The PDK used here is IHP SG13G2 with a modified .lib file: the timing, capacitance and power values were changed, while the .lef, .gds and wire RC files are unchanged. All results below are for the modified .lib, and differ from what the original PDK gives.

## src/rtl/uart_pkg.sv

```systemverilog
`default_nettype none
// ============================================================================
// Module   : uart_pkg
// Brief    : Shared UART types and constants: FSM state encoding, line
//            levels and the baud divider helper (also used by uart_rx).
// Revision : 1.0 - initial release
// ============================================================================
package uart_pkg;

  // Transmit FSM states; encodings 6 and 7 are unreachable
  typedef enum logic [2:0] {
    IDLE   = 3'd0,
    START  = 3'd1,
    BITS   = 3'd2,
    PARITY = 3'd3,
    STOP   = 3'd4,
    ACK    = 3'd5
  } uart_state_e;

  localparam logic IDLE_LEVEL  = 1'b1;
  localparam logic START_LEVEL = 1'b0;

  // Clock cycles per bit, truncated (100e6/19200 -> 5208)
  function automatic int baud_div(input int clk_freq, input int baud);
    return clk_freq / baud;
  endfunction

endpackage
`default_nettype wire

```

## src/rtl/uart_baud_timer.sv

```systemverilog
`default_nettype none
// ============================================================================
// Module   : uart_baud_timer
// Brief    : Free-running bit-period counter. tick pulses for one cycle every
//            DIV cycles; clr restarts the period from zero.
// Revision : 1.0 - initial release
// ============================================================================
module uart_baud_timer #(
  parameter int DIV = 16
) (
  input  logic clk,
  input  logic reset_n,
  input  logic clr,
  output logic tick
);

  localparam int W = (DIV > 1) ? $clog2(DIV) : 1;
  localparam logic [W-1:0] LAST = W'(DIV - 1);

  logic [W-1:0] cnt_q, cnt_d;

  // Next count: wrap at the end of a bit period or restart on clear
  always_comb begin
    cnt_d = cnt_q + W'(1);
    if (clr || (cnt_q == LAST)) cnt_d = '0;
  end

  // Counter register
  always_ff @(posedge clk or negedge reset_n) begin
    if (!reset_n) cnt_q <= '0;
    else          cnt_q <= cnt_d;
  end

  // tick depends only on the register so the FSM can use it to form clr
  assign tick = (cnt_q == LAST);

endmodule
`default_nettype wire

```

## src/rtl/uart_tx.sv

```systemverilog
`default_nettype none
// ============================================================================
// Module   : uart_tx
// Brief    : UART transmitter. Frames a latched byte as start/data[/parity]/
//            stop, LSB first, with a level send/tx_done handshake.
//            Optional feature macro: UART_TX_PARITY_EN (even parity bit).
// Revision : 1.0 - initial release
// ============================================================================
module uart_tx #(
  parameter int CLK_FREQ  = 100_000_000,
  parameter int BAUD      = 19_200,
  parameter int DATA_BITS = 8
) (
  input  logic                 clk,
  input  logic                 reset_n,
  input  logic                 send,
  input  logic [DATA_BITS-1:0] din,
  output logic                 tx,
  output logic                 busy,
  output logic                 tx_done
);

  import uart_pkg::*;

  localparam int BAUD_DIV = baud_div(CLK_FREQ, BAUD);
  localparam int CW       = (DATA_BITS > 1) ? $clog2(DATA_BITS) : 1;
  localparam logic [CW-1:0] LAST_BIT = CW'(DATA_BITS - 1);

  uart_state_e          state_q, state_d;
  logic [DATA_BITS-1:0] shreg_q, shreg_d;
  logic [CW-1:0]        bitcnt_q, bitcnt_d;
  logic                 par_q, par_d;
  logic                 tx_q, tx_d;
  logic                 busy_q, busy_d;
  logic                 done_q, done_d;
  logic                 tick;
  logic                 clr;

  // Every state change restarts the bit period
  assign clr = (state_d != state_q);

  uart_baud_timer #(
    .DIV (BAUD_DIV)
  ) u_timer (
    .clk     (clk),
    .reset_n (reset_n),
    .clr     (clr),
    .tick    (tick)
  );

  // Next-state logic: latch data on start, shift one bit per period
  always_comb begin
    state_d  = state_q;
    shreg_d  = shreg_q;
    bitcnt_d = bitcnt_q;
    par_d    = par_q;
    case (state_q)
      IDLE: begin
        if (send) begin
          shreg_d  = din;
          par_d    = ^din;
          bitcnt_d = '0;
          state_d  = START;
        end
      end
      START: if (tick) state_d = BITS;
      BITS: begin
        if (tick) begin
          shreg_d = shreg_q >> 1;
          if (bitcnt_q == LAST_BIT) begin
            bitcnt_d = '0;
`ifdef UART_TX_PARITY_EN
            state_d  = PARITY;
`else
            state_d  = STOP;
`endif
          end else begin
            bitcnt_d = bitcnt_q + CW'(1);
          end
        end
      end
      PARITY:  if (tick) state_d = STOP;
      STOP:    if (tick) state_d = ACK;
      ACK:     if (!send) state_d = IDLE;
      default: state_d = IDLE;
    endcase
  end

  // Output decode from the current state; registered below so tx never glitches
  always_comb begin
    tx_d   = IDLE_LEVEL;
    busy_d = 1'b0;
    done_d = 1'b0;
    case (state_q)
      START: begin
        tx_d   = START_LEVEL;
        busy_d = 1'b1;
      end
      BITS: begin
        tx_d   = shreg_q[0];
        busy_d = 1'b1;
      end
      PARITY: begin
        tx_d   = par_q;
        busy_d = 1'b1;
      end
      STOP:    busy_d = 1'b1;
      ACK:     done_d = 1'b1;
      default: tx_d   = IDLE_LEVEL;
    endcase
  end

  // FSM, shift register and bit counter
  always_ff @(posedge clk or negedge reset_n) begin
    if (!reset_n) begin
      state_q  <= IDLE;
      shreg_q  <= '0;
      bitcnt_q <= '0;
      par_q    <= 1'b0;
    end else begin
      state_q  <= state_d;
      shreg_q  <= shreg_d;
      bitcnt_q <= bitcnt_d;
      par_q    <= par_d;
    end
  end

  // Output registers; reset forces the line idle immediately
  always_ff @(posedge clk or negedge reset_n) begin
    if (!reset_n) begin
      tx_q   <= IDLE_LEVEL;
      busy_q <= 1'b0;
      done_q <= 1'b0;
    end else begin
      tx_q   <= tx_d;
      busy_q <= busy_d;
      done_q <= done_d;
    end
  end

  assign tx      = tx_q;
  assign busy    = busy_q;
  assign tx_done = done_q;

endmodule
`default_nettype wire

```

## config.mk

```make
export PLATFORM = ihp-sg13g2
export DESIGN_NAME = uart_tx
export DESIGN_NICKNAME = d
export VERILOG_FILES = /design/src/rtl/uart_pkg.sv /design/src/rtl/uart_baud_timer.sv /design/src/rtl/uart_tx.sv
export SDC_FILE = /design/constraint.sdc
export NUM_CORES = 1
export LEC_CHECK = 0
export BUFFER_PORTS_ARGS = -buffer_cell sg13g2_buf_2
export CAP_MARGIN = 20
export CORE_ASPECT_RATIO = 1.25
export CORE_MARGIN = 20
export CORE_UTILIZATION = 60
export DETAILED_ROUTE_END_ITERATION = 7
export LIB_FILES = /design/modified/sg13g2_stdcell_typ_1p20V_25C.lib
export PLACE_DENSITY = 0.94
export SLEW_MARGIN = 20
export SYNTH_ARGS = -nofsm -noshare
export SYNTH_HDL_FRONTEND = slang
export SYNTH_HIERARCHICAL = 1
export SYNTH_SLANG_ARGS = --single-unit
```

## constraint.sdc

```tcl
create_clock -name clk -period 3.8 [get_ports clk]
set_input_delay 0.76 -clock clk [delete_from_list [all_inputs] [get_ports clk]]
set_output_delay 0.76 -clock clk [all_outputs]
set_load 0.1 [all_outputs]
```

## ihp-sg13g2_excerpts/config.mk

```make
# Some lines of ihp-sg13g2/config.mk
# A value set with ?= is a default, which the design's own settings replace.
export DONT_USE_CELLS += \
sg13g2_lgcp_1 \
sg13g2_sighold \
sg13g2_slgcp_1 \
sg13g2_dfrbp_2
export CORE_MARGIN ?= 17.5
export PLACE_DENSITY ?= 0.65
export MIN_ROUTING_LAYER    ?= Metal2
export MAX_ROUTING_LAYER    ?= Metal5
```

## ihp-sg13g2_excerpts/tech.lef

```lef
# Some lines of ihp-sg13g2/lef/sg13g2_tech.lef
LAYER Metal1
  TYPE ROUTING ;
  DIRECTION HORIZONTAL ;
  PITCH 0.42 ;
  WIDTH 0.16 ;
END Metal1
LAYER Metal2
  TYPE ROUTING ;
  DIRECTION VERTICAL ;
  PITCH 0.48 ;
  WIDTH 0.20 ;
END Metal2
LAYER Metal3
  TYPE ROUTING ;
  DIRECTION HORIZONTAL ;
  PITCH 0.42 ;
  WIDTH 0.20 ;
END Metal3
LAYER Metal4
  TYPE ROUTING ;
  DIRECTION VERTICAL ;
  PITCH 0.48 ;
  WIDTH 0.20 ;
END Metal4
LAYER Metal5
  TYPE ROUTING ;
  DIRECTION HORIZONTAL ;
  PITCH 0.42 ;
  WIDTH 0.20 ;
END Metal5
# Some lines of ihp-sg13g2/lef/sg13g2_stdcell.lef
SITE CoreSite
  CLASS CORE ;
  SIZE 0.48 BY 3.78 ;
END CoreSite
```

## ihp-sg13g2_excerpts/setRC.tcl

```tcl
# Some lines of ihp-sg13g2/setRC.tcl
# Resistance in kohm and capacitance in pF, per um of wire. Final timing uses extracted values instead.
set_layer_rc -layer Metal2 -resistance 2.53519E-03 -capacitance 1.69121E-04
set_layer_rc -layer Metal3 -resistance 1.54329E-03 -capacitance 1.82832E-04
set_layer_rc -layer Metal4 -resistance 6.31424E-04 -capacitance 1.66454E-04
set_layer_rc -layer Metal5 -resistance 6.84051E-04 -capacitance 8.57431E-05
set_wire_rc -signal -resistance 2.07259E-03 -capacitance 1.73072E-04
set_wire_rc -clock -resistance 2.48603E-03 -capacitance 1.44812E-04
```

## ihp-sg13g2_excerpts/modified/cells.lib

```liberty
/* modified .lib (not the original values) */
/* An excerpt, not the whole library; the values are the modified ones that the flow read. It holds,
   for a selection of cell families, the type with the most instances after synthesis of the first
   run. Some cells of the worst setup path after synthesis of the first run are included. Some of
   that path's arcs have their delay table, with only the index points near the path's slews and
   loads. Where several tables fit an arc's edges, the slowest sets its delay; tables that set no
   delay on this path are left out. The other tables are samples, cut to their first index points.
   Everything else is left out. */
/* /design/modified/sg13g2_stdcell_typ_1p20V_25C.lib (modified) */
library (sg13g2_stdcell_typ_1p20V_25C) {
  delay_model : table_lookup;
  capacitive_load_unit (1,pf);
  leakage_power_unit : "1pW";
  time_unit : "1ns";
  voltage_unit : "1V";
  nom_voltage : 1.2;
  power_lut_template (POWER_7x7ds1) {
    variable_1 : input_transition_time;
    variable_2 : total_output_net_capacitance;
  }
  lu_table_template (TIMING_DELAY_7x7ds1) {
    variable_1 : input_net_transition;
    variable_2 : total_output_net_capacitance;
  }
  power_lut_template (passive_POWER_7x1ds1) {
    variable_1 : input_transition_time;
  }
  cell (sg13g2_a21oi_1) {
    area : 9.072;
    cell_leakage_power : 136.228;
    pin (Y) {
      direction : "output";
      function : "!((A1*A2)+B1)";
      max_capacitance : 0.3;
      timing () {
        related_pin : "A2";
        timing_sense : negative_unate;
        timing_type : combinational;
        cell_rise (TIMING_DELAY_7x7ds1) {
          index_1 ("0.0186, 0.0966");
          index_2 ("0.001, 0.0234");
          values ( \
            "0.0631873, 0.214419", \
            "0.0955932, 0.252583" \
          );
        }
      }
    }
    pin (A1) {
      direction : "input";
      capacitance : 0.00286322;
      rise_capacitance : 0.00283662;
      fall_capacitance : 0.00288982;
    }
    pin (A2) {
      direction : "input";
      capacitance : 0.00289702;
      rise_capacitance : 0.00294103;
      fall_capacitance : 0.002853;
    }
    pin (B1) {
      direction : "input";
      capacitance : 0.00273438;
      rise_capacitance : 0.00280136;
      fall_capacitance : 0.0026674;
    }
  }
  cell (sg13g2_and2_1) {
    area : 9.072;
    cell_leakage_power : 181.645;
    pin (X) {
      direction : "output";
      function : "(A*B)";
      max_capacitance : 0.3;
      timing () {
        related_pin : "A";
        timing_sense : positive_unate;
        timing_type : combinational;
        cell_rise (TIMING_DELAY_7x7ds1) {
          index_1 ("0.0186, 0.0966");
          index_2 ("0.001, 0.0234, 0.039");
          values ( \
            "0.0722643, 0.147239, 0.194876", \
            "0.107351, 0.183387, 0.23094" \
          );
        }
      }
    }
    pin (A) {
      direction : "input";
      capacitance : 0.00284767;
      rise_capacitance : 0.00284969;
      fall_capacitance : 0.00284563;
    }
    pin (B) {
      direction : "input";
      capacitance : 0.00284045;
      rise_capacitance : 0.00290024;
      fall_capacitance : 0.00278067;
    }
  }
  cell (sg13g2_buf_4) {
    area : 14.5152;
    cell_leakage_power : 313.739;
    pin (X) {
      direction : "output";
      function : "A";
      max_capacitance : 1.2;
      timing () {
        related_pin : "A";
        timing_sense : positive_unate;
        timing_type : combinational;
        cell_fall (TIMING_DELAY_7x7ds1) {
          index_1 ("0.0186, 0.0966");
          index_2 ("0.001, 0.0936, 0.156");
          values ( \
            "0.0618202, 0.12538, 0.160438", \
            "0.0988466, 0.163404, 0.198619" \
          );
        }
      }
    }
    pin (A) {
      direction : "input";
      capacitance : 0.00414641;
      rise_capacitance : 0.0043223;
      fall_capacitance : 0.00397052;
    }
  }
  cell (sg13g2_dfrbpq_1) {
    area : 48.9888;
    cell_leakage_power : 878.088;
    pin (Q) {
      direction : "output";
      function : "IQ";
      max_capacitance : 0.3;
      timing () {
        related_pin : "CLK";
        timing_sense : non_unate;
        timing_type : rising_edge;
        cell_rise (TIMING_DELAY_7x7ds1) {
          index_1 ("0.0186, 0.0966");
          index_2 ("0.001, 0.0234");
          values ( \
            "0.110982, 0.157305", \
            "0.137657, 0.184388" \
          );
        }
      }
    }
    pin (CLK) {
      direction : "input";
      capacitance : 0.00293586;
      rise_capacitance : 0.00314751;
      fall_capacitance : 0.00268893;
      internal_power () {
        rise_power (passive_POWER_7x1ds1) {
          index_1 ("0.0186, 0.0966, 0.174");
          values ( \
            "0.0183377, 0.0176964, 0.0177403" \
          );
        }
      }
    }
    pin (D) {
      direction : "input";
      capacitance : 0.0015048;
      rise_capacitance : 0.0014941;
      fall_capacitance : 0.0015155;
    }
    pin (RESET_B) {
      direction : "input";
      capacitance : 0.00539186;
      rise_capacitance : 0.00540239;
      fall_capacitance : 0.00538308;
    }
    ff (IQ,IQN) {
      clear : "RESET_B'";
      clocked_on : "CLK";
      next_state : "D";
    }
  }
  cell (sg13g2_inv_1) {
    area : 5.4432;
    cell_leakage_power : 96.3949;
    pin (Y) {
      direction : "output";
      function : "!(A)";
      max_capacitance : 0.3;
      timing () {
        related_pin : "A";
        timing_sense : negative_unate;
        timing_type : combinational;
        cell_fall (TIMING_DELAY_7x7ds1) {
          index_1 ("0.0186, 0.0966");
          index_2 ("0.001, 0.0234, 0.039");
          values ( \
            "0.0121291, 0.0440104, 0.0650309", \
            "0.0242074, 0.0718885, 0.094844" \
          );
        }
      }
    }
    pin (A) {
      direction : "input";
      capacitance : 0.00278143;
      rise_capacitance : 0.00283162;
      fall_capacitance : 0.00273124;
    }
  }
  cell (sg13g2_mux2_1) {
    area : 18.144;
    cell_leakage_power : 342.411;
    pin (X) {
      direction : "output";
      function : "(!S*A0)+(S*A1)";
      max_capacitance : 0.3;
      timing () {
        related_pin : "A0";
        timing_sense : positive_unate;
        timing_type : combinational;
        cell_rise (TIMING_DELAY_7x7ds1) {
          index_1 ("0.0186, 0.0966, 0.174");
          index_2 ("0.001, 0.0234");
          values ( \
            "0.0637652, 0.120764", \
            "0.0924288, 0.149696", \
            "0.111934, 0.169922" \
          );
        }
      }
    }
    pin (A0) {
      direction : "input";
      capacitance : 0.00294738;
      rise_capacitance : 0.00299239;
      fall_capacitance : 0.00290236;
    }
    pin (A1) {
      direction : "input";
      capacitance : 0.00305769;
      rise_capacitance : 0.00310251;
      fall_capacitance : 0.00301286;
    }
    pin (S) {
      direction : "input";
      capacitance : 0.00535333;
      rise_capacitance : 0.00540239;
      fall_capacitance : 0.00530427;
    }
  }
  cell (sg13g2_nand2_1) {
    area : 7.2576;
    cell_leakage_power : 124.306;
    pin (Y) {
      direction : "output";
      function : "!(A*B)";
      max_capacitance : 0.3;
    }
    pin (A) {
      direction : "input";
      capacitance : 0.00334768;
      rise_capacitance : 0.00339606;
      fall_capacitance : 0.0032993;
    }
    pin (B) {
      direction : "input";
      capacitance : 0.00345462;
      rise_capacitance : 0.00359139;
      fall_capacitance : 0.00331783;
    }
  }
  cell (sg13g2_nand2b_1) {
    area : 9.072;
    pin (Y) {
      direction : "output";
      function : "!(!A_N*B)";
      max_capacitance : 0.3;
      timing () {
        related_pin : "A_N";
        timing_sense : positive_unate;
        timing_type : combinational;
        cell_rise (TIMING_DELAY_7x7ds1) {
          index_1 ("0.0186, 0.0966");
          index_2 ("0.001, 0.0234, 0.039");
          values ( \
            "0.0505272, 0.114036, 0.156251", \
            "0.0828779, 0.14694, 0.189337" \
          );
        }
      }
    }
    pin (A_N) {
      direction : "input";
      capacitance : 0.00260093;
      rise_capacitance : 0.00263564;
      fall_capacitance : 0.00256622;
    }
    pin (B) {
      direction : "input";
      capacitance : 0.00350943;
      rise_capacitance : 0.0036467;
      fall_capacitance : 0.00337217;
    }
  }
  cell (sg13g2_nor2_1) {
    area : 7.2576;
    cell_leakage_power : 136.824;
    pin (Y) {
      direction : "output";
      function : "!(A+B)";
      max_capacitance : 0.3;
      timing () {
        related_pin : "A";
        timing_sense : negative_unate;
        timing_type : combinational;
        cell_rise (TIMING_DELAY_7x7ds1) {
          index_1 ("0.0186, 0.0966");
          index_2 ("0.001, 0.0234");
          values ( \
            "0.0281051, 0.115854", \
            "0.0439591, 0.136707" \
          );
        }
      }
    }
    pin (A) {
      direction : "input";
      capacitance : 0.00343597;
      rise_capacitance : 0.00340376;
      fall_capacitance : 0.00346817;
    }
    pin (B) {
      direction : "input";
      capacitance : 0.00329854;
      rise_capacitance : 0.00338183;
      fall_capacitance : 0.00321523;
    }
  }
  cell (sg13g2_o21ai_1) {
    area : 9.072;
    cell_leakage_power : 179.829;
    pin (Y) {
      direction : "output";
      function : "!((A1+A2)*B1)";
      max_capacitance : 0.3;
      timing () {
        related_pin : "B1";
        timing_sense : negative_unate;
        timing_type : combinational;
        when : "(!A1 * A2)";
        cell_fall (TIMING_DELAY_7x7ds1) {
          index_1 ("0.0186, 0.0966");
          index_2 ("0.001, 0.0234, 0.039");
          values ( \
            "0.0299218, 0.122913, 0.185891", \
            "0.0502923, 0.161607, 0.225533" \
          );
        }
      }
      internal_power () {
        related_pin : "B1";
        rise_power (POWER_7x7ds1) {
          index_1 ("0.0186, 0.0966");
          index_2 ("0.001, 0.0234");
          values ( \
            "0.00179519, 0.00233957", \
            "0.00163261, 0.00208938" \
          );
        }
      }
    }
    pin (A1) {
      direction : "input";
      capacitance : 0.00320297;
      rise_capacitance : 0.00329097;
      fall_capacitance : 0.00311497;
    }
    pin (A2) {
      direction : "input";
      capacitance : 0.00317357;
      rise_capacitance : 0.00335116;
      fall_capacitance : 0.00299598;
    }
    pin (B1) {
      direction : "input";
      capacitance : 0.00304915;
      rise_capacitance : 0.00313464;
      fall_capacitance : 0.00296366;
    }
  }
  cell (sg13g2_or4_1) {
    area : 14.5152;
    cell_leakage_power : 158.86;
    pin (X) {
      direction : "output";
      function : "(A+B+C+D)";
      max_capacitance : 0.3;
      timing () {
        related_pin : "A";
        timing_sense : positive_unate;
        timing_type : combinational;
        cell_rise (TIMING_DELAY_7x7ds1) {
          index_1 ("0.0186, 0.0966, 0.174");
          index_2 ("0.001, 0.0234, 0.039");
          values ( \
            "0.071603, 0.145422, 0.192259", \
            "0.117268, 0.190925, 0.237777", \
            "0.148823, 0.223789, 0.270471" \
          );
        }
      }
    }
    pin (A) {
      direction : "input";
      capacitance : 0.00214792;
      rise_capacitance : 0.00215885;
      fall_capacitance : 0.00213698;
    }
    pin (B) {
      direction : "input";
      capacitance : 0.00207263;
      rise_capacitance : 0.00210177;
      fall_capacitance : 0.00204351;
    }
    pin (C) {
      direction : "input";
      capacitance : 0.00204544;
      rise_capacitance : 0.00208776;
      fall_capacitance : 0.00200314;
    }
    pin (D) {
      direction : "input";
      capacitance : 0.0019773;
      rise_capacitance : 0.00206385;
      fall_capacitance : 0.00189075;
    }
  }
  cell (sg13g2_xnor2_1) {
    area : 14.5152;
    cell_leakage_power : 237.616;
    pin (Y) {
      direction : "output";
      function : "!(A^B)";
      max_capacitance : 0.3;
      timing () {
        related_pin : "A";
        timing_sense : non_unate;
        timing_type : combinational;
        cell_rise (TIMING_DELAY_7x7ds1) {
          index_1 ("0.0186, 0.0966");
          index_2 ("0.001, 0.0234");
          values ( \
            "0.0527642, 0.180823", \
            "0.0794797, 0.212026" \
          );
        }
      }
      internal_power () {
        related_pin : "B";
        rise_power (POWER_7x7ds1) {
          index_1 ("0.0186, 0.0966");
          index_2 ("0.001, 0.0234");
          values ( \
            "0.0135229, 0.0134667", \
            "0.0129497, 0.0132177" \
          );
        }
      }
    }
    pin (A) {
      direction : "input";
      capacitance : 0.00652128;
      rise_capacitance : 0.00655978;
      fall_capacitance : 0.00648278;
    }
    pin (B) {
      direction : "input";
      capacitance : 0.00590244;
      rise_capacitance : 0.00592715;
      fall_capacitance : 0.00587773;
    }
  }
}
```

(results with the modified .lib)
======== Yosys cells after proc, flatten, opt, wreduce, memory -nomap -nowiden ========
Index checks and enable logic that the tools add are counted.
storage, ports and cells
  bits in latches ......................... 0
  memories ................................ 0
  bits in registers ....................... 31
  bits in writable memories ............... 0
  bits of input ports ..................... 11
  output and inout port bits .............. 3
  bits in read-only memories .............. 0
cells by class
  $lt $le $gt $ge ......................... 0
  equal/unequal tests ..................... 10
  divide/modulo/power cells ............... 0
  bitwise logic cells ..................... 0
  reductions and logical operators ........ 7
  add/sub/neg operators ................... 2
  shift operators ......................... 0
  mux-type cells .......................... 19
  $mul .................................... 0
operators by type and width
  kind                                           count
  two-way mux 3 bit                              10
  case mux 3 bit (6 select lines)                1
  two-way mux 8 bit                              2
  case mux 8 bit (2 select lines)                1
  adder 13 x 1 -> 13 bit, second input constant  1
  == test 13 bit, second input constant          1
  two-way mux 13 bit                             1
  == test 3 bit, second input constant           3
  parity 8 bit                                   1
  == test 3 x 2 -> 1 bit, second input constant  2
  case mux 3 bit (2 select lines)                1
  != test 2 bit, second input constant           2
  OR reduction 4 bit                             1
  adder 3 x 1 -> 3 bit, second input constant    1
  == test 3 x 1 -> 1 bit, second input constant  1
  logical NOT 3 bit                              1
  != test 3 bit                                  1
  case mux 1 bit (3 select lines)                1
  AND reduction 3 bit                            1
  two-way mux 1 bit                              2
  AND reduction 2 bit                            1
  nonzero test 2 bit                             1
  logical OR 1 bit                               1

======== Longest topological paths before layout ========
Gate-level depths: netlist of the first run.
  depth in word-level cells ............... 7
  gate-level depth with buffers ........... 10
  mapped depth without buffers ............ 8

======== By module ========
Netlist of the first run, hierarchy kept.
modules (own cells, without submodules)
  module           instances  area each (um^2)  seq. area each (um^2)  cells an instance
  uart_tx          1          1817.8            881.8                  113
  uart_baud_timer  1          1175.7            636.9                  66

======== Least setup slack after synthesis of the first run ========
OpenSTA, ideal clock, no wires.
  path kind ............................... in2reg
  from .................................... input port send
  to ...................................... register u_timer.cnt_q[7]
  buffers on the path ..................... 1
  cell stages on the path ................. 8
  required time ........................... 3.713 ns
  data arrival time ....................... 1.380 ns
  library setup time ...................... 0.087 ns
  setup slack ............................. 2.333 ns
  path through ............................ inv_1 -> a21oi_1 -> nand2b_1 -> nand4_1 -> inv_1 -> o21ai_1 -> buf_4 -> a21oi_2
on the way
  longest elaborated chain between the ends .. 5
  elaborated cells on any way between the ends .. 6
  classes of those cells .................. eq/ne: 1; mux: 4; reduce/logical: 1
ends and longest elaborated chain
  item                                         RTL line                      text
  from (decl)                                  uart_tx.sv:16                 input logic send,
  two-way mux 3 bit, on equally long branches  uart_tx.sv:84, uart_tx.sv:59
  case mux 3 bit (6 select lines) *            uart_tx.sv:57                 case (state_q)
  != test 3 bit *                              uart_tx.sv:40                 assign clr = (state_d != state_q);
  named net clr                                uart_tx.sv:37                 logic clr;
  logical OR 1 bit *                           uart_baud_timer.sv:25         if (clr || (cnt_q == LAST)) cnt_d = '0;
  two-way mux 13 bit *                         uart_baud_timer.sv:25
  named net u_timer.cnt_d[7]                   uart_baud_timer.sv:20         logic [W-1:0] cnt_q, cnt_d;
  to (signal assigned)                         uart_baud_timer.sv:31         else cnt_q <= cnt_d;
  to (decl)                                    uart_baud_timer.sv:20
The timed path passes the listed nets; every way through them passes the cells marked *.
A chain may end at the register's enable or synchronous reset.

======== Worst setup path after layout of the first run ========
  from .................................... register u_timer.cnt_q[0]
  to ...................................... register shreg_q[4]
on the way
  longest elaborated chain between the ends .. 3
ends and longest elaborated chain
  item                           RTL line               text
  == test 13 bit                 uart_baud_timer.sv:35  assign tick = (cnt_q == LAST);
  named net tick                 uart_tx.sv:36          logic tick;
  != test 2 bit (no line)        --
  AND reduction 3 bit (no line)  --
  to (signal assigned)           uart_tx.sv:122         shreg_q <= shreg_d;
  to (decl)                      uart_tx.sv:30          logic [DATA_BITS-1:0] shreg_q, shreg_d;
The timed path passes the listed nets, and every way through them passes these cells.

======== The excerpt's cells in the synthesized netlist of the first run ========
cells by type
  cell                           count  area (um^2)
  dfrbpq_1                       31     1518.7
  nor2_1                         22     159.7
  o21ai_1                        19     172.4
  xnor2_1                        16     232.2
  nand2_1                        16     116.1
  and2_1                         10     90.7
  a21oi_1                        8      72.6
  inv_1                          8      43.5
  nand2b_1                       5      45.4
  buf_4                          4      58.1
  mux2_1                         2      36.3
  or4_1                          2      29.0
  types not in the excerpt (15)  36     418.9
  total                          179    2993.6

======== Worst setup path after synthesis of the first run, arc by arc ========
OpenSTA, ideal clock, no wires.
start of the path
  path kind ............................... in2reg
  input arrival ........................... 0.7600 ns
arc by arc
  cell      arc       edge in and out  input slew (ns)  fanout  load capacitance (pF)  arc delay (ns)  output arrival (ns)
  inv_1     A to Y    rise to fall     0.0000           3       0.0093                 0.0197          0.7797
  a21oi_1   A2 to Y   fall to rise     0.0188           2       0.0062                 0.0986          0.8782
  nand2b_1  A_N to Y  rise to rise     0.0912           1       0.0036                 0.0882          0.9664
  nand4_1   C to Y    rise to fall     0.0330           4       0.0131                 0.1753          1.1418
  inv_1     A to Y    fall to rise     0.1744           1       0.0031                 0.0367          1.1785
  o21ai_1   B1 to Y   rise to fall     0.0298           1       0.0040                 0.0455          1.2240
  buf_4     A to X    fall to fall     0.0450           10      0.0364                 0.0988          1.3228
  a21oi_2   B1 to Y   fall to rise     0.0424           1       0.0015                 0.0570          1.3798
at the end point
  data arrival time ....................... 1.3798 ns
  required time ........................... 3.7126 ns
  setup slack ............................. 2.3328 ns

(results with the modified .lib)
==> results of run 1 <==
## area by class of cell
class	count	area, um2
fillers	235	1520
flip-flops and latches	31	1520
multi-input cells	133	1320
repair buffers	26	212
clock buffers	10	140
inverters	8	43.5
## layout by cell type, fill, tap and decap left out
cell type,n
dfrbpq_1,31
nor2_1,22
o21ai_1,19
nand2_1,16
xnor2_1,16
buf_2,14
buf_1,13
and2_1,10
buf_4,9
inv_1,8
a21oi_1,8
a22oi_1,5
nand2b_1,5
nand3_1,5
nand4_1,5
nor2b_1,4
xor2_1,3
and3_1,2
mux2_1,2
or4_1,2
nor4_1,2
nor3_1,2
nor2_2,1
nand2_2,1
nand3b_1,1
and4_1,1
a21oi_2,1
## flip-flops by register name (all words and copies together), names as in the netlist
name,count
tx,1
shreg_q,8
state_q,3
tx_done,1
par_q,1
busy,1
u_timer/cnt_q,13
bitcnt_q,3
## metal layers
| metal | up-vias | GRT usage [%] | wire length [um] |
|---|---|---|---|
| Metal4 | 0 | 0 | 111 |
| Metal2 | 605 | 16.1 | 2540 |
| Metal5 | - | 0 | 0 |
| Metal3 | 22 | 8.22 | 1870 |
| Metal1 | 685 | - | - |
## power by group through the flow
stage	Combinational, mW	Sequential [mW]	Clock (mW)
final	0.0982	0.892	0.175
after global routing	0.109	0.898	0.192
after CTS	0.0984	0.892	0.179
after detailed placement	0.0981	0.899	0
after global placement	0.0932	0.896	0
after floorplan	0.0753	0.889	0
## logic make-up (layout without fill, tap and decap cells)
logic type / after synthesis / after routing / synth area share (%)
mux: 2 / 2 / 1.21
xor+xnor: 19 / 19 / 9.21
compound gates: 33 / 33 / 10.5
simple gates: 79 / 79 / 23.1
buf+inv: 15 / 44 / 5.27
flops: 31 / 31 / 50.7
## worst register-to-register path, stage by stage (launching register included)
cell and delay (ns):
dfrbpq_1 0.18, nand4_1 0.32, or4_1 0.27, nor2_1 0.09, buf_1 0.18, mux2_1 0.12
nand2_2 0.09, buf_1 0.15, buf_1 0.16, o21ai_1 0.12
## per-stage QoR
step           std cells  setup WS [ns]  area, um2  util [%]  hold WS [ns]
2_1_floorplan        179           2.33       2990         -         0.202
3_3_place_gp         198           2.06       3090      65.0         0.211
3_5_place_dp         198           2.00       3090      65.0         0.218
4_1_cts              208           2.04       3230      68.0         0.225
5_1_grt              208           1.89       3230      68.0         0.234
6_report             208           2.02       3230      68.0         0.219
## worst max path at each step
stage / startpoint / end
after detailed placement: send / u_timer/cnt_q[7]
after global routing: u_timer/cnt_q[0] / shreg_q[4]
after floorplan: send / u_timer/cnt_q[7]
final: u_timer/cnt_q[0] / shreg_q[4]
after global placement: send / u_timer/cnt_q[7]
after CTS: u_timer/cnt_q[0] / shreg_q[4]
==> metrics.cfg, run 1 <==
[clock_network]
clk_pin_slew_worst_paths_ns=0.04
cts_made_buffers=9
hold_buffers=0
clock_sinks=31
clk_path_buf_depth=2
postCtsSetupBuffers=0
cts_root_buf=buf_4
cts_tree=done
cts_max_level=3
clk_latency_ns=0.22
ctsResizeCount=0

[global_route]
grt_pass1_wl_um=7650
antenna_found_initial=0
overflow=0
grt.total_usage_pct=5.80
grt_pass1_vias=1301
grt_max_degree=9

[critical_path]
crit_fanout=8
reg2reg_from=u_timer/cnt_q[0]
endpoint_kind=flip-flop
ff2ff_path_depth=9
rrSetupSlack_ns=2.02
worstReg2RegEnd=shreg_q[4]
critPathMostFrequentCell=buf_1
slowest_delay_ns=0.32
critPathBufInv=3
crit_chain=nand4_1 > or4_1 > nor2_1 > buf_1 > mux2_1 > nand2_2 > buf_1 > buf_1 > o21ai_1
worstSetupPathType=flip-flop to flip-flop
cpMaxStageDelayCell=nand4_1
crit_required_ns=3.93
crit_family=simple AND/OR/NAND/NOR gates
cp-start-kind=flip-flop
worst-path-stages=9
crit_arrival_ns=1.90

[pwr]
p_seq_share_pct=76.6
p_total_mw=1.17
power.internal_mw=1.01
pwr-share-clk_pct=15.0
p_sw_mw=0.159
vdd_drop_max_mv=2.42
netSwitchingFraction_pct=13.7
p_leak_nw=118
p_comb_share_pct=8.4
power.density_nw_per_um2=361

[timing]
slew_viol_final=0
rsz0062_at_grt=no
fin_crit_sh_pct=46.8
drv_fanout=0
worst_pin_slew_ns=0.316
fin_crit_ns=1.78
setup_violations=0
maxSlewHeadroom_pct=87.4
fmax_mhz=563
hold_viol=0
skew_ns=0.00439
finalSetupTns_ns=0

[detailed_routing]
drtAntennaViolNets=0
wirelength_um=4520
drtIter0Drc=53
vias=1312
routedWlPerCell_um=21.7
first_pass_iters=4
drc=0
via_per_inst=6.31

[job]
cap_violations=0

[placed_design]
routabilityCongestion=0.509
dpl.hpwl_um=3500
io_buffer_count=13

[cells_and_area]
drive_above_1_share_pct=12.5
area_delta_synth_final_pct=7.94
diodes=0
layout.nets=220

[worst_hold_path]
hold_path_depth=2
worstHoldStart=shreg_q[1]
hold_end=shreg_q[1]
min_path_type=flip-flop to flip-flop

[synth]
synth-seq-cells=31
synth_top_area_cell=dfrbpq_1
ys_types=27
syn-num-nets=190
synthFlopType=dfrbpq_1
synth_top_area_share_pct=50.7
synth_commonest_cells=dfrbpq_1 (31), nor2_1 (22), o21ai_1 (19)
yosysSeqAreaShare_pct=50.7
synth_area_um2=2990
yosys_warnings=4
synth_area_per_cell_um2=16.7
synthTopCellsByArea=dfrbpq_1 (51%), xnor2_1 (7.8%), o21ai_1 (5.8%)
synthMostInstantiatedCell=dfrbpq_1
synth_cells=179

[floorplanning]
core_um2=4750
dieWidth_um=103
start_util_pct=63.0
taps=0
dieArea_um2=12300
die_h_um=119
num_rows=20
io_pins=14

[status]
outcome=complete, no violations

(Power assumes the default switching activity.)
==> run 2, diff against run 1 <==
Settings changed: CORE_UTILIZATION 60 to 53, PLACE_DENSITY 0.94 to 0.89.
Clock period 3.8 ns to 1.6 ns, I/O delays scaled along.
(results with the modified .lib)
==> run 2 against run 1 <==
Clock skew shrank 0.0015 ns. Final area grew 0.28%. Non-clock buffer count is 1 higher. Die area increased by 8.3%. Core utilization shrank 6.8 points. Register-to-register slack got worse by 1.7 ns. Sequential cell count unchanged. Setup slack got worse by 1.7 ns. Global-route usage fell by 0.52 points. Sequential share of layout area decreased by 0.13 points. Sequential power is 140% higher. Critical endpoint is now u_timer/cnt_q[9].
==> metrics.cfg, run 2 (same netlist as run 1, synthesis figures left out) <==
[floorplanning]
die_h_um=124  ; was 119 um
taps=0  ; unchanged
io_pins=14  ; unchanged
dieArea_um2=13300  ; was 12300 um2
num_rows=21  ; was 20
dieWidth_um=107  ; was 103 um
core_um2=5300  ; was 4750 um2
start_util_pct=56.5  ; was 63.0%

[timing]
worst_pin_slew_ns=0.359  ; was 0.316 ns
rsz0062_at_grt=no  ; unchanged
fin_crit_ns=1.32  ; was 1.78 ns
whs_ns=0.219  ; about the same
drv_fanout=0  ; unchanged
fmax_mhz=759  ; was 563 MHz
slew_viol_final=0  ; unchanged
maxSlewHeadroom_pct=85.7  ; was 87.4%
fin_crit_sh_pct=82.3  ; was 46.8%
hold_viol=0  ; unchanged
fin_ws_ns=0.283  ; was 2.02 ns
setup_violations=0  ; unchanged
finalSetupTns_ns=0  ; unchanged
skew_ns=0.00285  ; was 0.00439 ns

[critical_path]
crit_family=simple AND/OR/NAND/NOR gates  ; unchanged
crit_chain=nand4_1 > or4_1 > nor2_1 > nand2_1 > nand4_1 > inv_1 > o21ai_1 > buf_1 > nor2_1  ; was nand4_1 > or4_1 > nor2_1 > buf_1 > mux2_1 > nand2_2 > buf_1 > buf_1 > o21ai_1
slowest_delay_ns=0.21  ; was 0.32 ns
reg2reg_from=u_timer/cnt_q[0]  ; unchanged
crit_fanout=7  ; was 8
crit_arrival_ns=1.46  ; was 1.90 ns
worstReg2RegEnd=u_timer/cnt_q[9]  ; was shreg_q[4]
critPathBufInv=2  ; was 3
ff2ff_path_depth=9  ; unchanged
rrSetupSlack_ns=0.28  ; was 2.02 ns
crit_required_ns=1.74  ; was 3.93 ns
worstSetupPathType=flip-flop to flip-flop  ; unchanged
cpMaxStageDelayCell=or4_1  ; was nand4_1
cp-start-kind=flip-flop  ; unchanged
endpoint_kind=flip-flop  ; unchanged
worst-path-stages=9  ; unchanged

[cells_and_area]
multiInputGateArea_um2=1320  ; unchanged
fillers=298  ; was 235
final_common_cell=dfrbpq_1  ; unchanged
drive_above_1_share_pct=12.9  ; was 12.5%
layout.nets=221  ; was 220
final_cell_mix=dfrbpq_1 (31), nor2_1 (22), o21ai_1 (19), nand2_1 (16), xnor2_1 (16)  ; unchanged
seq_area_um2=1520  ; unchanged
largestRegisters=u_timer/cnt_q (13), shreg_q (8)  ; unchanged
final_util_pct=61.2  ; was 68.0%
area_delta_synth_final_pct=8.24  ; was 7.94%
regMostFlops=u_timer/cnt_q  ; unchanged
largest_register_ffs=13  ; unchanged
fin_area_um2=3240  ; was 3230 um2
diodes=0  ; unchanged

[detailed_routing]
first_pass_iters=4  ; unchanged
drc=0  ; unchanged
via_per_inst=5.95  ; was 6.31
vias=1243  ; was 1312
routedWlPerCell_um=21.0  ; was 21.7 um
drtAntennaViolNets=0  ; unchanged
wirelength_um=4380  ; was 4520 um
drtIter0Drc=68  ; was 53

[clock_network]
hold_buffers=0  ; unchanged
ctsResizeCount=0  ; unchanged
clock_sinks=31  ; unchanged
clk_path_buf_depth=2  ; unchanged
cts_max_level=3  ; unchanged
clk_pin_slew_worst_paths_ns=0.04  ; about the same
clk_latency_ns=0.22  ; about the same
postCtsSetupBuffers=0  ; unchanged
cts_tree=done  ; unchanged
cts_made_buffers=9  ; unchanged
cts_root_buf=buf_4  ; unchanged

[pwr]
p_leak_nw=144  ; was 118 nW
power.density_nw_per_um2=851  ; was 361 nW/um2
p_comb_share_pct=8.3  ; was 8.4%
power.internal_mw=2.39  ; was 1.01 mW
netSwitchingFraction_pct=13.3  ; was 13.7%
p_sw_mw=0.368  ; was 0.159 mW
p_seq_share_pct=76.7  ; was 76.6%
pwr-share-clk_pct=15.0  ; about the same
vdd_drop_max_mv=7.11  ; was 2.42 mV

[global_route]
grt_max_degree=9  ; unchanged
overflow=0  ; unchanged
grt_pass1_vias=1289  ; was 1301
grt.total_usage_pct=5.28  ; was 5.80%
grt_pass1_wl_um=7600  ; was 7650 um
antenna_found_initial=0  ; unchanged

[placed_design]
dpl.hpwl_um=3340  ; was 3500 um
routabilityCongestion=0.492  ; was 0.509
placed_area_um2=3100  ; was 3090 um2
dp_slack_ns=0.248  ; was 2.00 ns
io_buffer_count=13  ; unchanged

[worst_hold_path]
min_path_type=flip-flop to flip-flop  ; unchanged
hold_end=par_q  ; was shreg_q[1]
worstHoldStart=par_q  ; was shreg_q[1]
hold_path_depth=2  ; unchanged

[job]
cap_violations=0  ; unchanged

[status]
outcome=complete, no violations  ; unchanged

==> run 2: cell types whose count changed in the layout (fill, tap and decap cells not counted) <==
cell	change
buf_2	+1
==> run 2: through the flow <==
stage	instances	total power, mW
after global placement	199	2.35
after detailed placement	199	2.36
final	209	2.76
after floorplan	179	2.29
after CTS	209	2.77
after global routing	209	2.84
==> run 2: power by group through the flow <==
stage	Sequential [mW]	Combinational [mW]	Clock [mW]
after floorplan	2.11	0.179	0
after global placement	2.13	0.222	0
after detailed placement	2.13	0.228	0
after CTS	2.12	0.228	0.428
after global routing	2.13	0.254	0.461
final	2.12	0.229	0.413
==> run 2: cell type report <==
| class | count | area share [%] |
|---|---|---|
| multi-input combinational | 133 | 40.6 |
| inverter | 8 | 1.34 |
| clock buffer | 10 | 4.31 |
| sequential | 31 | 46.9 |
| timing repair buffer | 27 | 6.83 |
==> run 2: tightest hold or removal path: cells and delay by family, from the launching register on <==
| family | cells | cell delay, ns |
|---|---|---|
| DFF | 1 | 0.13 |
| and+or+nand+nor | 1 | 0.03 |
| AOI/OAI and AO/OA | 1 | 0.04 |
==> run 2: worst max-delay path by stage <==
stage,startpoint,endpoint,slack (ns)
floorplan,u_timer/cnt_q[0],shreg_q[0],0.34
global placement,send,u_timer/cnt_q[8],0.30
detailed placement,send,u_timer/cnt_q[9],0.25
CTS,u_timer/cnt_q[0],u_timer/cnt_q[9],0.31
global route,u_timer/cnt_q[0],u_timer/cnt_q[9],0.16
finish,u_timer/cnt_q[0],u_timer/cnt_q[9],0.28
==> run 2: metal layers <==
metal | GRT usage [%] | vias up | wire length (um)
Metal1 | - | 688 | -
Metal2 | 13.5 | 541 | 2550
Metal5 | 0 | - | 0
Metal3 | 8.12 | 14 | 1770
Metal4 | 0 | 0 | 54
==> run 3, diff against run 2 <==
Settings changed: CORE_UTILIZATION 53 to 59, PLACE_DENSITY 0.89 to 0.93.
Clock period 1.6 ns to 1.3 ns, I/O delays scaled along.
(results with the modified .lib)
==> run 3 against run 2 <==
Combinational power is 40% higher. Global-route usage up 0.62 points. First-iteration DRC count grew 31%. Highest routed layer unchanged.
==> metrics.cfg, run 3 (same netlist as run 1, synthesis figures left out) <==
[status]
outcome=complete, no violations  ; unchanged

[floorplanning]
dieArea_um2=12400  ; was 13300 um2
io_pins=14  ; unchanged
dieWidth_um=104  ; was 107 um
die_h_um=120  ; was 124 um
core_um2=4790  ; was 5300 um2
taps=0  ; unchanged
start_util_pct=62.5  ; was 56.5%
num_rows=20  ; was 21

[cells_and_area]
drive_above_1_share_pct=13.7  ; was 12.9%
fillers=226  ; was 298
largest_register_ffs=13  ; unchanged
final_cell_mix=dfrbpq_1 (31), nor2_1 (21), o21ai_1 (19)  ; was dfrbpq_1 (31), nor2_1 (22), o21ai_1 (19), nand2_1 (16), xnor2_1 (16)
final_common_cell=dfrbpq_1  ; unchanged
area_delta_synth_final_pct=9.15  ; was 8.24%
regMostFlops=u_timer/cnt_q  ; unchanged
multiInputGateArea_um2=1320  ; about the same
stdcell_count=212  ; was 209
largestRegisters=u_timer/cnt_q (13), shreg_q (8)  ; unchanged
layout.nets=224  ; was 221
fin_area_um2=3270  ; was 3240 um2
diodes=0  ; unchanged
seq_area_um2=1520  ; unchanged

[critical_path]
crit_required_ns=1.44  ; was 1.74 ns
reg2reg_from=u_timer/cnt_q[2]  ; was u_timer/cnt_q[0]
slowest_delay_ns=0.22  ; was 0.21 ns
ff2ff_path_depth=9  ; unchanged
endpoint_kind=flip-flop  ; unchanged
rrSetupSlack_ns=0.14  ; was 0.28 ns
worstReg2RegEnd=u_timer/cnt_q[12]  ; was u_timer/cnt_q[9]
crit_fanout=8  ; was 7
crit_arrival_ns=1.30  ; was 1.46 ns
cpMaxStageDelayCell=or4_1  ; unchanged
cp-start-kind=flip-flop  ; unchanged
worstSetupPathType=flip-flop to flip-flop  ; unchanged
critPathMostFrequentCell=nand4_1
crit_chain=nand4_1 > or4_1 > nor2_2 > nand2_1 > nand4_1 > inv_1 > o21ai_1 > buf_2 > nor2_1  ; was nand4_1 > or4_1 > nor2_1 > nand2_1 > nand4_1 > inv_1 > o21ai_1 > buf_1 > nor2_1

[timing]
setup_violations=0  ; unchanged
worst_pin_slew_ns=0.237  ; was 0.359 ns
finalSetupTns_ns=0  ; unchanged
rsz0062_at_grt=no  ; unchanged
maxSlewHeadroom_pct=90.6  ; was 85.7%
fmax_mhz=861  ; was 759 MHz
drv_fanout=0  ; unchanged
slew_viol_final=0  ; unchanged
hold_viol=0  ; unchanged
skew_ns=0.00474  ; was 0.00285 ns
fin_crit_ns=1.16  ; was 1.32 ns
fin_crit_sh_pct=89.3  ; was 82.3%

[clock_network]
clk_pin_slew_worst_paths_ns=0.04  ; about the same
postCtsSetupBuffers=0  ; unchanged
cts_max_level=3  ; unchanged
cts_root_buf=buf_4  ; unchanged
clk_latency_ns=0.22  ; about the same
clk_path_buf_depth=2  ; unchanged
cts_made_buffers=9  ; unchanged
ctsResizeCount=0  ; unchanged
clock_sinks=31  ; unchanged
hold_buffers=0  ; unchanged
cts_tree=done  ; unchanged

[detailed_routing]
vias=1307  ; was 1243
routedWlPerCell_um=21.6  ; was 21.0 um
via_per_inst=6.17  ; was 5.95
drc=0  ; unchanged
drtAntennaViolNets=0  ; unchanged
wirelength_um=4580  ; was 4380 um
drtIter0Drc=89  ; was 68
first_pass_iters=4  ; unchanged

[placed_design]
placed_area_um2=3120  ; was 3100 um2
placedCellCount=202  ; was 199
dpl.hpwl_um=3650  ; was 3340 um
routabilityCongestion=0.487  ; was 0.492
io_buffer_count=13  ; unchanged

[pwr]
p_seq_share_pct=75.8  ; was 76.7%
netSwitchingFraction_pct=13.7  ; was 13.3%
p_sw_mw=0.467  ; was 0.368 mW
p_leak_nw=120  ; was 144 nW
power.density_nw_per_um2=1050  ; was 851 nW/um2
p_comb_share_pct=9.4  ; was 8.3%
vdd_drop_max_mv=6.45  ; was 7.11 mV
power.internal_mw=2.95  ; was 2.39 mW
pwr-share-clk_pct=14.9  ; was 15.0%

[global_route]
grt_pass1_wl_um=7910  ; was 7600 um
grt_max_degree=9  ; unchanged
antenna_found_initial=0  ; unchanged
grt.total_usage_pct=5.90  ; was 5.28%
grt_pass1_vias=1298  ; was 1289
overflow=0  ; unchanged

[worst_hold_path]
min_path_type=flip-flop to flip-flop  ; unchanged
worstHoldStart=shreg_q[2]  ; was par_q
hold_path_depth=2  ; unchanged
hold_end=shreg_q[2]  ; was par_q

[job]
cap_violations=0  ; unchanged

==> run 3: metrics by stage <==
step	utilization [%]	total power, mW	worst slack [ns]	hold slack, ns
floorplan	-	2.82	0.0351	0.202
global placement	65.2	2.90	0.135	0.212
detailed placement	65.2	2.93	0.0897	0.215
CTS	68.1	3.43	0.104	0.220
global route	68.2	3.51	0.0269	0.230
finish	68.2	3.42	0.139	0.218
==> run 3: cell type report <==
cell class | count | share of cell area (%)
multi-input combinational | 133 | 40.4
sequential | 31 | 46.5
inverter | 8 | 1.33
timing repair buffer | 30 | 7.50
clock buffer | 10 | 4.28
==> run 3: worst max-delay path by stage <==
stage | start | end | slack [ns] | depth (start not counted)
2_1_floorplan | u_timer/cnt_q[0] | shreg_q[0] | 0.04 | 8
3_3_place_gp | send | u_timer/cnt_q[3] | 0.14 | 9
6_report | u_timer/cnt_q[2] | u_timer/cnt_q[12] | 0.14 | 9
3_5_place_dp | send | u_timer/cnt_q[12] | 0.09 | 9
4_1_cts | u_timer/cnt_q[2] | shreg_q[4] | 0.10 | 7
5_1_grt | u_timer/cnt_q[2] | u_timer/cnt_q[12] | 0.03 | 9
==> run 3: routing by layer <==
| layer | vias up | part of all wire (%) | wire (um) | GRT usage (%) |
|---|---|---|---|---|
| Metal1 | 699 | - | - | - |
| Metal2 | 568 | 57 | 2640 | 16.7 |
| Metal3 | 40 | 39 | 1810 | 8.13 |
| Metal4 | 0 | 3.1 | 141 | 0 |
| Metal5 | - | 0 | 0 | 0 |
==> run 3: critical path: cells and delay by family (launching register included) <==
family	cells	cell delay [ns]
buf+inv	2	0.20
simple gates	6	0.64
compound gates	1	0.07
flops	1	0.17
==> run 3: power groups by stage <==
stage,sequential [mW],combinational (mW),clock [mW]
after floorplan,2.60,0.220,0
final,2.59,0.320,0.507
after CTS,2.59,0.318,0.519
after global placement,2.60,0.300,0
after global routing,2.60,0.351,0.556
after detailed placement,2.61,0.317,0
